### config.mk
export PLATFORM = asap7
export DESIGN_NAME = store_buffer
export DESIGN_NICKNAME = d
export VERILOG_FILES = /design/src/rtl/store_buffer_pkg.sv /design/src/rtl/sb_forward_match.sv /design/src/rtl/store_buffer.sv
export SDC_FILE = /design/constraint.sdc
export NUM_CORES = 1
export LEC_CHECK = 0
export ABC_AREA = 1
export CAP_MARGIN = 15
export CELL_PAD_IN_SITES_DETAIL_PLACEMENT = 0
export CELL_PAD_IN_SITES_GLOBAL_PLACEMENT = 1
export CORE_ASPECT_RATIO = 1.1
export CORE_UTILIZATION = 32
export CORNER = BC
export CTS_BUF_LIST = BUFx4_ASAP7_75t_R
export DETAILED_ROUTE_END_ITERATION = 8
export DONT_BUFFER_PORTS = 1
export GPL_TIMING_DRIVEN = 0
export PLACE_DENSITY = 0.57
export SYNTH_ARGS = -nofsm -noshare
export SYNTH_HDL_FRONTEND = slang
export SYNTH_SLANG_ARGS = --single-unit
### constraint.sdc
# times in ps, capacitances in fF
create_clock -name Clk -period 410 [get_ports Clk]
set_clock_uncertainty 10 [all_clocks]
set_input_delay 82 -clock Clk [delete_from_list [all_inputs] [get_ports Clk]]
set_output_delay 82 -clock Clk [all_outputs]
set_load 1 [all_outputs]
### src/rtl/store_buffer_pkg.sv
// Shared types for the store buffer: default widths, the buffered entry
// layout and the drain controller states.
package store_buffer_pkg;

   localparam int SB_ADDR_W = 10;
   localparam int SB_DATA_W = 16;

   typedef struct packed {
      logic [SB_ADDR_W-1:0] addr;
      logic [SB_DATA_W-1:0] data;
   } sb_entry_t;

   typedef enum logic [1:0] {
      ST_IDLE  = 2'd0,
      ST_DRAIN = 2'd1,
      ST_FLUSH = 2'd2
   } sb_state_e;

endpackage

### src/rtl/sb_forward_match.sv
// DEPTH-way address compare over the buffered stores with youngest-hit
// select; the youngest entry is the one just behind the tail pointer.
module sb_forward_match
   import store_buffer_pkg::*;
#(
   parameter int DEPTH = 4,
   parameter int PTR_W = $clog2(DEPTH)
) (
   input  sb_entry_t [DEPTH-1:0]     entries,
   input  logic      [DEPTH-1:0]     valid,
   input  logic      [PTR_W-1:0]     tail,
   input  logic      [SB_ADDR_W-1:0] addr,
   output logic                      hit,
   output logic      [SB_DATA_W-1:0] data
);

   logic [DEPTH-1:0] match;

   genvar i;
   generate
      for (i = 0; i < DEPTH; i++) begin : g_cmp
         assign match[i] = valid[i] & (entries[i].addr == addr);
      end
   endgenerate

   // Walk from oldest (tail-DEPTH) to youngest (tail-1); the last hit wins.
   always_comb begin
      logic [PTR_W-1:0] idx;
      hit  = 1'b0;
      data = '0;
      idx  = '0;
      for (int k = DEPTH; k >= 1; k--) begin
         idx = tail - PTR_W'(k);
         if (match[idx]) begin
            hit  = 1'b1;
            data = entries[idx].data;
         end
      end
   end

endmodule

### src/rtl/store_buffer.sv
// Store buffer between the datapath MEM stage and data memory: queues stores,
// forwards loads from the youngest buffered match, and drains one store per
// cycle whenever a load miss is not using the memory port.
module store_buffer
   import store_buffer_pkg::*;
#(
   parameter int DEPTH  = 4,
   parameter int ADDR_W = SB_ADDR_W,
   parameter int DATA_W = SB_DATA_W
) (
   input  logic              Clk,
   input  logic              Rst,
   input  logic [ADDR_W-1:0] Cpu_Address,
   input  logic [DATA_W-1:0] Cpu_Write_Data,
   input  logic              Cpu_MemRead,
   input  logic              Cpu_MemWrite,
   output logic [DATA_W-1:0] Cpu_Read_Data,
   output logic              Stall,
   input  logic              Flush,
   output logic              Empty,
   output logic [ADDR_W-1:0] Mem_Address,
   output logic [DATA_W-1:0] Mem_Write_Data,
   output logic              Mem_MemRead,
   output logic              Mem_MemWrite,
   input  logic [DATA_W-1:0] Mem_Read_Data
);

   localparam int PTR_W = $clog2(DEPTH);

   logic [PTR_W-1:0]      head, tail;
   logic [PTR_W:0]        count, count_nxt;
   sb_entry_t [DEPTH-1:0] entries;
   logic [DEPTH-1:0]      valid;
   sb_state_e             state, state_nxt;

   logic              full, empty, push, pop;
   logic              load, load_hit, load_miss;
   logic              fwd_hit;
   logic [DATA_W-1:0] fwd_data;

   assign full  = (count == (PTR_W+1)'(DEPTH));
   assign empty = (count == '0);
   assign Empty = empty;

   // A draining flush refuses new stores so the buffer is guaranteed to empty.
   assign Stall = Cpu_MemWrite & (full | (state == ST_FLUSH));
   assign push  = Cpu_MemWrite & ~Stall;

   // Loads are suppressed while in reset so the memory port stays quiet.
   assign load      = Cpu_MemRead & ~Cpu_MemWrite & ~Rst;
   assign load_hit  = load & fwd_hit;
   assign load_miss = load & ~fwd_hit;
   assign pop       = ~empty & ~load_miss;

   assign count_nxt = count + (PTR_W+1)'(push) - (PTR_W+1)'(pop);

   always_comb begin
      logic [PTR_W-1:0] off;
      off   = '0;
      valid = '0;
      for (int i = 0; i < DEPTH; i++) begin
         off      = PTR_W'(i) - head;
         valid[i] = ({1'b0, off} < count);
      end
   end

   sb_forward_match #(
      .DEPTH (DEPTH),
      .PTR_W (PTR_W)
   ) u_fwd (
      .entries (entries),
      .valid   (valid),
      .tail    (tail),
      .addr    (Cpu_Address),
      .hit     (fwd_hit),
      .data    (fwd_data)
   );

   always_ff @(posedge Clk or posedge Rst) begin
      if (Rst) begin
         head  <= '0;
         tail  <= '0;
         count <= '0;
         state <= ST_IDLE;
      end else begin
         if (push) tail <= tail + PTR_W'(1);
         if (pop)  head <= head + PTR_W'(1);
         count <= count_nxt;
         state <= state_nxt;
      end
   end

   // Payload needs no reset; validity comes from the pointers and count.
   always_ff @(posedge Clk) begin
      if (push) begin
         entries[tail].addr <= Cpu_Address;
         entries[tail].data <= Cpu_Write_Data;
      end
   end

   always_comb begin
      state_nxt = state;
      unique case (state)
         ST_IDLE: begin
            if (Flush)     state_nxt = ST_FLUSH;
            else if (push) state_nxt = ST_DRAIN;
         end
         ST_DRAIN: begin
            if (Flush)                state_nxt = ST_FLUSH;
            else if (count_nxt == '0) state_nxt = ST_IDLE;
         end
         ST_FLUSH: begin
            if (empty) state_nxt = ST_IDLE;
         end
         default: state_nxt = ST_IDLE;
      endcase
   end

   assign Mem_MemRead    = load_miss;
   assign Mem_MemWrite   = pop;
   assign Mem_Address    = load_miss ? Cpu_Address : entries[head].addr;
   assign Mem_Write_Data = entries[head].data;

   always_comb begin
      Cpu_Read_Data = '0;
      if (load_hit)       Cpu_Read_Data = fwd_data;
      else if (load_miss) Cpu_Read_Data = Mem_Read_Data;
   end

endmodule

==> results.toml, run 1 <==
[critical_path]
critPathMostFrequentCell = "NAND2x1"
critPathMaxStageDelay_ps = 44
worstPathArrival_ps = 310
cp_max_fo = 7
start_kind = "flop"
r2r_cells = 16
end_kind = "output pin"
criticalPathCategory = "reg2out"
worstPathRequired_ps = 318
crit_chain = "BUFx12, XOR2x1, NOR2x1, NAND2x1, NAND2x1, NOR2x2, INVx1, OAI21x1, AND2x2, AOI21x1, BUFx6f, NAND2x1, AOI21x1, OAI21x1"
cpMaxStageDelayCell = "DFFASRHQNx1"

[sta]
finalMaxSlewViolations = 0
hold_viol = 0
worst_slew_pin_slew_ps = 73.2
finalSetupViolations = 0
fmax_mhz = 2490
rsz0062_at_grt = "yes"
min_period_ps = 402
finalCritPeriodShare_pct = 98.1
maxSlewHeadroom_pct = 77.1
hold-worst-slack_ps = 16.1

[cells_and_area]
final_util_pct = 34.8
layout.cells.non_filler = 1417
syn2layout_area_growth_pct = 7.57
antenna_cells = 0
num-fill-cells = 2167
nNetsFinal = 1292
drive_gt1_share_pct = 32.9

[global_routing]
grt_max_degree = 17
first_global_vias = 9238
grt-ovfl-total = 0
track_usage_pct = 9.07
grt_pass1_wl_um = 5630

[synth]
synth_area_um2 = 138
synth_ff_type = "DFFHQNx1"
synth_top_area_share_pct = 22.0
synth_warnings = 1
yosys.area.top_type = "DFFHQNx1"
yosysMostFrequentCell = "NAND2x1"
synth_area_leaders = "DFFHQNx1, NAND2x1, AO21x1, OA21x2, AND2x2"
synth-async-reset-ratio_pct = 7.96
synthDistinctLibCells = 43
ys_seq_area_share_pct = 24.5
ys_top_cells_by_count = "NAND2x1, AO21x1, AND2x2"
syn_avg_cell_area_um2 = 0.115
synth_seq_cells = 113
postSynthCellCount = 1198

[die]
placement_rows = 80
dieArea_um2 = 517
die_h_um = 23.8
fp.coreArea_um2 = 426
die_x_um = 21.8
initial_core_util_pct = 32.3
ioPinCount = 93

[power]
peakVddDrop_mv = 5.01
clock_power_share_pct = 6.8
power.internal_mw = 2.40
p_total_mw = 4.46
p_leak_nw = 95.0
seq_power_share_pct = 22.9
power_density_nw_per_um2 = 30100
combinationalPowerShare_pct = 70.3
switching_share_pct = 46.2
p_switching_mw = 2.06

[detailed_routing]
viasPerCell = 7.07
drc = 0
ant_nets = 0
postRouteWirelength_um = 3880
firstDrtPassIters = 3
wl_per_cell_um = 2.73
vias = 10025
drt_iter0_drc = 107

[placed_design]
hpwlAfterDp_um = 3210
dp_cells = 1366
io_buffers = 0
gp_congestion = 0.566

[clocking]
h-tree-depth = 4
ctsHoldBuffers = 0
tritoncts = "built"
clock-sinks = 113
cts-buffers-inserted = 17
path_clk_slew_ps = 16
insertion_delay_ps = 56
cts.path.max_buffers = 2
root_buffer = "BUFx4"

[min_path]
hold_depth = 1
hold_path.class = "in2reg"

[run_status]
status = "finished clean"

[run]
drv_cap = 0
## flip-flops by register name, indices dropped and copies added (netlist names)
signal	cells
count	3
tail	2
state	2
entries	104
head	2
## per-layer routing
metal / GRT usage [%] / wire length (um)
M2: 19.8 / 1570
M3: 19.5 / 1990
M4: 2.20 / 201
M5: 2.27 / 111
M6: 0 / 0
M7: 0 / 0
## cell usage in the layout, fill, tap and decap left out, drive strengths merged
cell type / netlist / layout
AND2: 109 / 109
AND4: 2 / 2
OAI22: 1 / 1
OA21: 103 / 103
OR2: 4 / 4
AO32: 17 / 17
AO21: 136 / 136
AO221: 9 / 9
DFFASRHQN: 9 / 9
NAND3: 8 / 8
AOI211: 1 / 1
XOR2: 27 / 27
FA: 1 / 1
BUF: 87 / 126
NOR2: 108 / 108
OR3: 2 / 2
NOR3: 4 / 4
NAND2: 212 / 212
XNOR2: 17 / 17
AO22: 1 / 1
TIEHI: 1 / 9
AND3: 15 / 15
OR4: 4 / 4
INV: 77 / 89
DFFHQN: 104 / 104
OAI21: 66 / 66
AOI21: 72 / 72
MAJ: 1 / 1
## stage by stage
stage / setup slack, ps / setup TNS (ps) / cell area (um^2)
after floorplan: 42.3 / 0 / 138
after global placement: 6.10 / 0 / 143
after detailed placement: 5.72 / 0 / 143
after CTS: -0.324 / -0.324 / 147
after global routing: -12.6 / -153 / 148
final: 7.88 / 0 / 148
## what timing repair did
item                       in CTS  in global routing
pin swaps                       7                 29
setup endpoints to repair      27                 25
setup buffers                  14                  4
gates resized for setup        15                 10
gates cloned                    0                  2
## cell families after synthesis
kind of cell | synth area share [%]
and+or+nand+nor | 31.0
AOI/OAI and AO/OA | 30.7
buffers and inverters | 8.39
DFF | 24.5
xor gates and xnor gates | 5.17
adders and majority gates | 0.244
other | 0.0318
## worst paths after layout
path / start / to / slack, ps
max in group asynchronous: Rst / count[2] / 356
min reg2reg: state[1] / state[1] / 36
min: Flush / state[1] / 16
min in group asynchronous: Rst / state[1] / 18
max reg2reg: head[1] / state[0] / 78
max: head[1] / Cpu_Read_Data[9] / 8
## power by group through the flow
stage               clock network (mW)  logic [mW]  registers (mW)
floorplan                            0        2.72            1.01
global placement                     0        3.05            1.05
detailed placement                   0        3.06            1.05
CTS                              0.309        3.12            1.02
global route                     0.324        3.29            1.04
finish                           0.305        3.14            1.02
## worst max-delay path: cells and delay by family (launching register included)
kind,cells,cell delay (ps)
AOI/OAI and AO/OA,4,52
buffers and inverters,3,56
xor gates and xnor gates,1,20
DFF,1,44
and+or+nand+nor,6,75
## layout make-up
| class | count | area [um^2] | share of cell area (%) |
|---|---|---|---|
| Multi-Input combinational cell | 920 | 92.6 | 62.5 |
| Sequential cell | 113 | 33.7 | 22.8 |
| Buffer | 86 | 8.22 | 5.55 |
| Tap cell | 160 | 4.67 | 3.15 |
| Inverter | 77 | 3.62 | 2.44 |
| Clock buffer | 20 | 2.04 | 1.38 |
| Timing Repair Buffer | 20 | 1.91 | 1.29 |
| Clock inverter | 12 | 0.875 | 0.591 |
| Tie cell | 9 | 0.394 | 0.266 |
Power figures use the tool's default switching activity.
==> run 2, diff against run 1 <==
--- a/config.mk
+++ b/config.mk
@@ -16,7 +16,10 @@
 export DETAILED_ROUTE_END_ITERATION = 8
 export DONT_BUFFER_PORTS = 1
 export GPL_TIMING_DRIVEN = 0
+export HOLD_SLACK_MARGIN = 3.0
 export PLACE_DENSITY = 0.57
 export SYNTH_ARGS = -nofsm -noshare
 export SYNTH_HDL_FRONTEND = slang
+export SYNTH_HIERARCHICAL = 1
+export SYNTH_MINIMUM_KEEP_SIZE = 0
 export SYNTH_SLANG_ARGS = --single-unit
==> results.toml, run 2 <==
[run_status]
status = "finished, violations left"
violations = "setup timing"

[clocking]
cts.path.max_buffers = 2
clock-sinks = 113
cts-buffers-inserted = 17
tritoncts = "built"
h-tree-depth = 4
insertion_delay_ps = 57
path_clk_slew_ps = 18
root_buffer = "BUFx4"

[critical_path]
crit_chain = "BUFx6f, BUFx12f, XNOR2x2, AO221x2, INVx2, NOR2x1, NAND2x1, NOR2x1, AOI21x1, OAI21x1, NAND2x2, BUFx6f, NAND2x2, OR4x2, NOR2x2, BUFx3, BUFx6f, AO21x1, NAND2x1"
crit_buf_inv = 6
r2r_start = "head[0]"
cp_max_fo = 5
worstPathArrival_ps = 415
worstPathRequired_ps = 318
start_kind = "flop"
r2r_cells = 26
critPathMaxStageDelay_ps = 45
end_kind = "output pin"
ff2ff_setup_slack_ps = -68
critPathMostFrequentCell = "BUFx6f"
crit_family = "simple AND/OR/NAND/NOR gates"
r2r-end = "state[0]"
cpMaxStageDelayCell = "DFFASRHQNx1"
criticalPathCategory = "reg2out"

[cells_and_area]
syn2layout_area_growth_pct = 9.00
final_cell_mix = "NOR2x1, INVx1, AO21x1, NAND2x1, DFFHQNx1"
final_util_pct = 35.4
nNetsFinal = 1488
num-fill-cells = 2426
largestRegisters = "entries x104, count x3"
top_register = "entries"
layout_commonest_cell = "NOR2x1"
layout.cells.non_filler = 1621
drive_gt1_share_pct = 32.3
antenna_cells = 0
largest_reg_flops = 104

[synth]
synth_seq_cells = 113
synthDistinctLibCells = 41
synth-async-reset-ratio_pct = 7.96
postSynthCellCount = 1382
synth_area_um2 = 153
yosysMostFrequentCell = "NOR2x1"
yosys.area.top_type = "DFFHQNx1"
synth_area_leaders = "DFFHQNx1, NOR2x1, NAND2x1, AO21x1, AO21x2"
ys_seq_area_share_pct = 22.0
synth_warnings = 33
synth_ff_type = "DFFHQNx1"
syn_avg_cell_area_um2 = 0.111
synth_top_area_share_pct = 19.8
ys_top_cells_by_count = "NOR2x1, INVx1, NAND2x1"

[global_routing]
grt-ovfl-total = 0
first_global_vias = 10162
track_usage_pct = 9.56
grt_max_degree = 20
grt_pass1_wl_um = 6460

[sta]
min_period_ps = 507
hold-worst-slack_ps = 13.6
rsz0062_at_grt = "yes"
tns_ps = -2664
finalCritPeriodShare_pct = 124
hold_viol = 0
maxSlewHeadroom_pct = 78.7
fmax_mhz = 1970
finalMaxSlewViolations = 0
worst_slew_pin_slew_ps = 68.1
worst_slack_ps = -97.2
finalSetupViolations = 31

[die]
placement_rows = 84
fp.coreArea_um2 = 472
dieArea_um2 = 570
die_x_um = 22.8
ioPinCount = 93
die_h_um = 24.9
initial_core_util_pct = 32.5

[power]
power_density_nw_per_um2 = 30300
p_leak_nw = 107
peakVddDrop_mv = 6.70
p_total_mw = 5.05

[detailed_routing]
firstDrtPassIters = 6
ant_nets = 0
drt_iter0_drc = 125
wl_per_cell_um = 2.78
vias = 11259
postRouteWirelength_um = 4500
viasPerCell = 6.95
drc = 0

[placed_design]
io_buffers = 0
gp_congestion = 0.583
hpwlAfterDp_um = 3620
dp_cells = 1558

[run]
drv_cap = 0

[min_path]
hold_path.class = "in2async"
[run 2: cell count changes after synthesis, moves of 13 or more]
cell / change
OA21x2: -72
AO21x2: +95
INVx1: +112
NOR3x1: +21
AND3x1: -13
AND2x2: -16
AO22x1: +15
AOI21x1: -25
AO21x1: +18
NAND2x1: -53
NOR2x1: +87
[run 2: what timing repair did]
action	CTS	global route
hold buffers	0	0
resized for setup	46	10
gates cloned	4	0
setup buffers	24	8
pin swaps	32	20
endpoints found under the setup margin	34	32
[run 2: worst max-delay path by stage]
stage	end	slack (ps)	startpoint	cells after the start
3_3_place_gp	Mem_Address[3]	-133	head[1]	16
5_1_grt	Mem_Address[3]	-113	head[0]	20
6_report	Mem_Address[3]	-97	head[0]	19
4_1_cts	Cpu_Read_Data[8]	-100	head[0]	18
3_5_place_dp	Mem_Address[3]	-133	head[1]	16
2_1_floorplan	state[0]	-51	head[1]	26
[run 2: metal layers]
| metal | track usage [%] | wire length, um | part of all wire [%] | up-vias |
|---|---|---|---|---|
| M7 | 0 | 0 | 0 | - |
| M6 | 0 | 0 | 0 | 0 |
| M5 | 1.67 | 92 | 2.0 | 0 |
| M4 | 2.32 | 248 | 5.5 | 70 |
| M3 | 21.1 | 2360 | 52 | 414 |
| M2 | 20.8 | 1800 | 40 | 6264 |
| M1 | - | - | - | 4511 |
[run 2: layout make-up]
type	instances	area, um^2	share of cell area (%)
sequential	113	33.7	20.2
multi-input combinational	986	101	60.8
tie	9	0.394	0.236
tap	168	4.90	2.94
inverter	188	8.50	5.10
clock inverter	15	1.78	1.07
timing repair buffer	35	3.38	2.03
clock buffer	17	1.74	1.04
buffer	90	10.9	6.56
[run 2: power breakdown]
part	total (mW)	leakage [nW]	switching, mW	internal [mW]
Combinational	3.85	86.9	2.17	1.68
Clock	0.322	2.33	0.199	0.123
Sequential	0.880	17.5	0.109	0.772
Total	5.05	107	2.48	2.57
[run 2: cells by family after synthesis]
| kind of cell | synth area share, % |
|---|---|
| AO/OA/AOI/OAI | 29.2 |
| XOR/XNOR | 6.06 |
| adder cells (fa/ha/maj) | 0.133 |
| buffers and inverters | 12.1 |
| flip-flops | 22.0 |
| other | 0.0286 |
| AND/OR/NAND/NOR | 30.5 |
[run 2: metrics by stage]
| step | cell area [um^2] | setup WS [ps] |
|---|---|---|
| floorplan | 154 | -50.8 |
| global placement | 159 | -133 |
| detailed placement | 159 | -133 |
| CTS | 166 | -99.7 |
| global route | 167 | -113 |
| finish | 167 | -97.2 |
==> run 3, diff against run 2 <==
--- a/config.mk
+++ b/config.mk
@@ -18,8 +18,10 @@
 export GPL_TIMING_DRIVEN = 0
 export HOLD_SLACK_MARGIN = 3.0
 export PLACE_DENSITY = 0.57
+export SKIP_LAST_GASP = 1
 export SYNTH_ARGS = -nofsm -noshare
 export SYNTH_HDL_FRONTEND = slang
 export SYNTH_HIERARCHICAL = 1
 export SYNTH_MINIMUM_KEEP_SIZE = 0
 export SYNTH_SLANG_ARGS = --single-unit
+export TNS_END_PERCENT = 30
==> results.toml, run 3 (synthesis results as in run 2) <==
[clocking]
insertion_delay_ps = 58
cts.path.max_buffers = 2
path_clk_slew_ps = 15
tritoncts = "built"
clock-sinks = 113
root_buffer = "BUFx4"
cts-buffers-inserted = 17
h-tree-depth = 4

[critical_path]
end_kind = "output pin"
criticalPathCategory = "reg2out"
crit_family = "simple AND/OR/NAND/NOR gates"
ff2ff_setup_slack_ps = -71
r2r_start = "head[1]"
r2r_cells = 24
start_kind = "flop"
r2r-end = "state[0]"
critPathMaxStageDelay_ps = 58
worstPathRequired_ps = 318
crit_chain = "BUFx6f, XNOR2x2, AO221x2, INVx2, NOR2x1, NAND2x1, NOR2x1, AOI21x1, OAI21x1, NAND2x2, BUFx6f, NAND2x2, OR4x2, NOR2x2, BUFx6f, NAND2x1, NAND2x1"
crit_buf_inv = 4
worstPathArrival_ps = 412
cpMaxStageDelayCell = "DFFASRHQNx1"
cp_max_fo = 10

[die]
initial_core_util_pct = 32.5
fp.coreArea_um2 = 472
die_h_um = 24.9
dieArea_um2 = 570
ioPinCount = 93
die_x_um = 22.8
placement_rows = 84

[cells_and_area]
largestRegisters = "entries x104, count x3"
layout_commonest_cell = "NOR2x1"
drive_gt1_share_pct = 31.8
nNetsFinal = 1489
final_cell_mix = "NOR2x1, INVx1, NAND2x1, AO21x1, DFFHQNx1"
syn2layout_area_growth_pct = 8.32
final_util_pct = 35.2
largest_reg_flops = 104
antenna_cells = 0
top_register = "entries"

[global_routing]
track_usage_pct = 9.52
grt_pass1_wl_um = 6400
first_global_vias = 10415
grt_max_degree = 20
grt-ovfl-total = 0

[sta]
finalCritPeriodShare_pct = 123
fmax_mhz = 1980
rsz0062_at_grt = "yes"
worst_slew_pin_slew_ps = 66.9
finalMaxSlewViolations = 0
maxSlewHeadroom_pct = 79.1
hold_viol = 0
worst_slack_ps = -94.1
min_period_ps = 504
finalSetupViolations = 31

[detailed_routing]
viasPerCell = 6.97
firstDrtPassIters = 4
ant_nets = 0
vias = 11287
postRouteWirelength_um = 4550
wl_per_cell_um = 2.81
drc = 0
drt_iter0_drc = 118

[power]
p_leak_nw = 106
p_total_mw = 5.03
power_density_nw_per_um2 = 30300
peakVddDrop_mv = 7.70

[run_status]
violations = "setup timing"
status = "finished, violations left"

[placed_design]
io_buffers = 0
hpwlAfterDp_um = 3630
gp_congestion = 0.581

[min_path]
hold_path.class = "in2async"

[run]
drv_cap = 0
run 3: worst max-delay path by stage:
stage	cells past startpoint	endpoint	startpoint
after floorplan	26	state[0]	head[1]
after global placement	16	Mem_Address[3]	head[1]
after detailed placement	15	Mem_Address[3]	head[0]
after CTS	17	Cpu_Read_Data[13]	head[1]
after global routing	17	Cpu_Read_Data[13]	head[1]
final	17	Mem_Address[0]	head[1]
run 3: stage by stage:
step	cell area, um^2	hold WS, ps	TNS, ps	instances	setup slack (ps)
6_report	166	14.4	-2626	1619	-94.1
5_1_grt	166	8.73	-3154	1619	-112
4_1_cts	164	11.9	-2725	1605	-98.1
3_5_place_dp	159	35.8	-3804	1558	-133
2_1_floorplan	154	34.0	-972	1390	-50.8
3_3_place_gp	159	35.9	-3732	1558	-131
run 3: what timing repair did:
item                                    4_1_cts  5_1_grt
hold buffers                                  0        0
pin swaps                                    12       11
endpoints found under the setup margin       33       31
setup buffers                                21       12
gates cloned                                  1        2
resized for setup                            37       17
run 3: metal layers:
layer | GRT usage, % | up-vias | wire (um) | share of wire, %
M1 | - | 4508 | - | -
M2 | 20.5 | 6313 | 1830 | 40
M3 | 21.5 | 403 | 2410 | 53
M4 | 1.99 | 63 | 227 | 5.0
M5 | 1.72 | 0 | 80 | 1.8
M6 | 0 | 0 | 0 | 0
M7 | 0 | - | 0 | 0
run 3: cell type report:
class / instances / area, um^2
fill: 2507 / 306
multi-input combinational: 986 / 101
sequential: 113 / 33.7
buffer: 91 / 11.1
inverter: 188 / 8.49
tap: 168 / 4.90
timing repair buffer: 35 / 3.27
clock buffer: 18 / 1.84
clock inverter: 11 / 0.846
tie: 9 / 0.394
run 3: worst register-to-register path: stages, from the launching register on:
cell,delay (ps)
DFFASRHQNx1,58
BUFx6f,20
XNOR2x2,26
AO221x2,28
INVx2,10
NOR2x1,9
NAND2x1,10
NOR2x1,14
AOI21x1,13
OAI21x1,12
NAND2x2,15
BUFx6f,17
NAND2x2,5
OR4x2,38
BUFx3,25
OAI21x1,20
NOR2x1,14
OAI21x1,17
INVx2,9
FAx1,16
XOR2x2,29
XOR2x2,25
OR2x2,15
AOI21x1,7
OAI21x1,10
run 3: report_power, final:
| group | internal, mW | leakage [nW] | switching (mW) |
|---|---|---|---|
| combinational | 1.69 | 86.2 | 2.16 |
| clock | 0.117 | 1.96 | 0.174 |
| sequential | 0.773 | 17.5 | 0.112 |
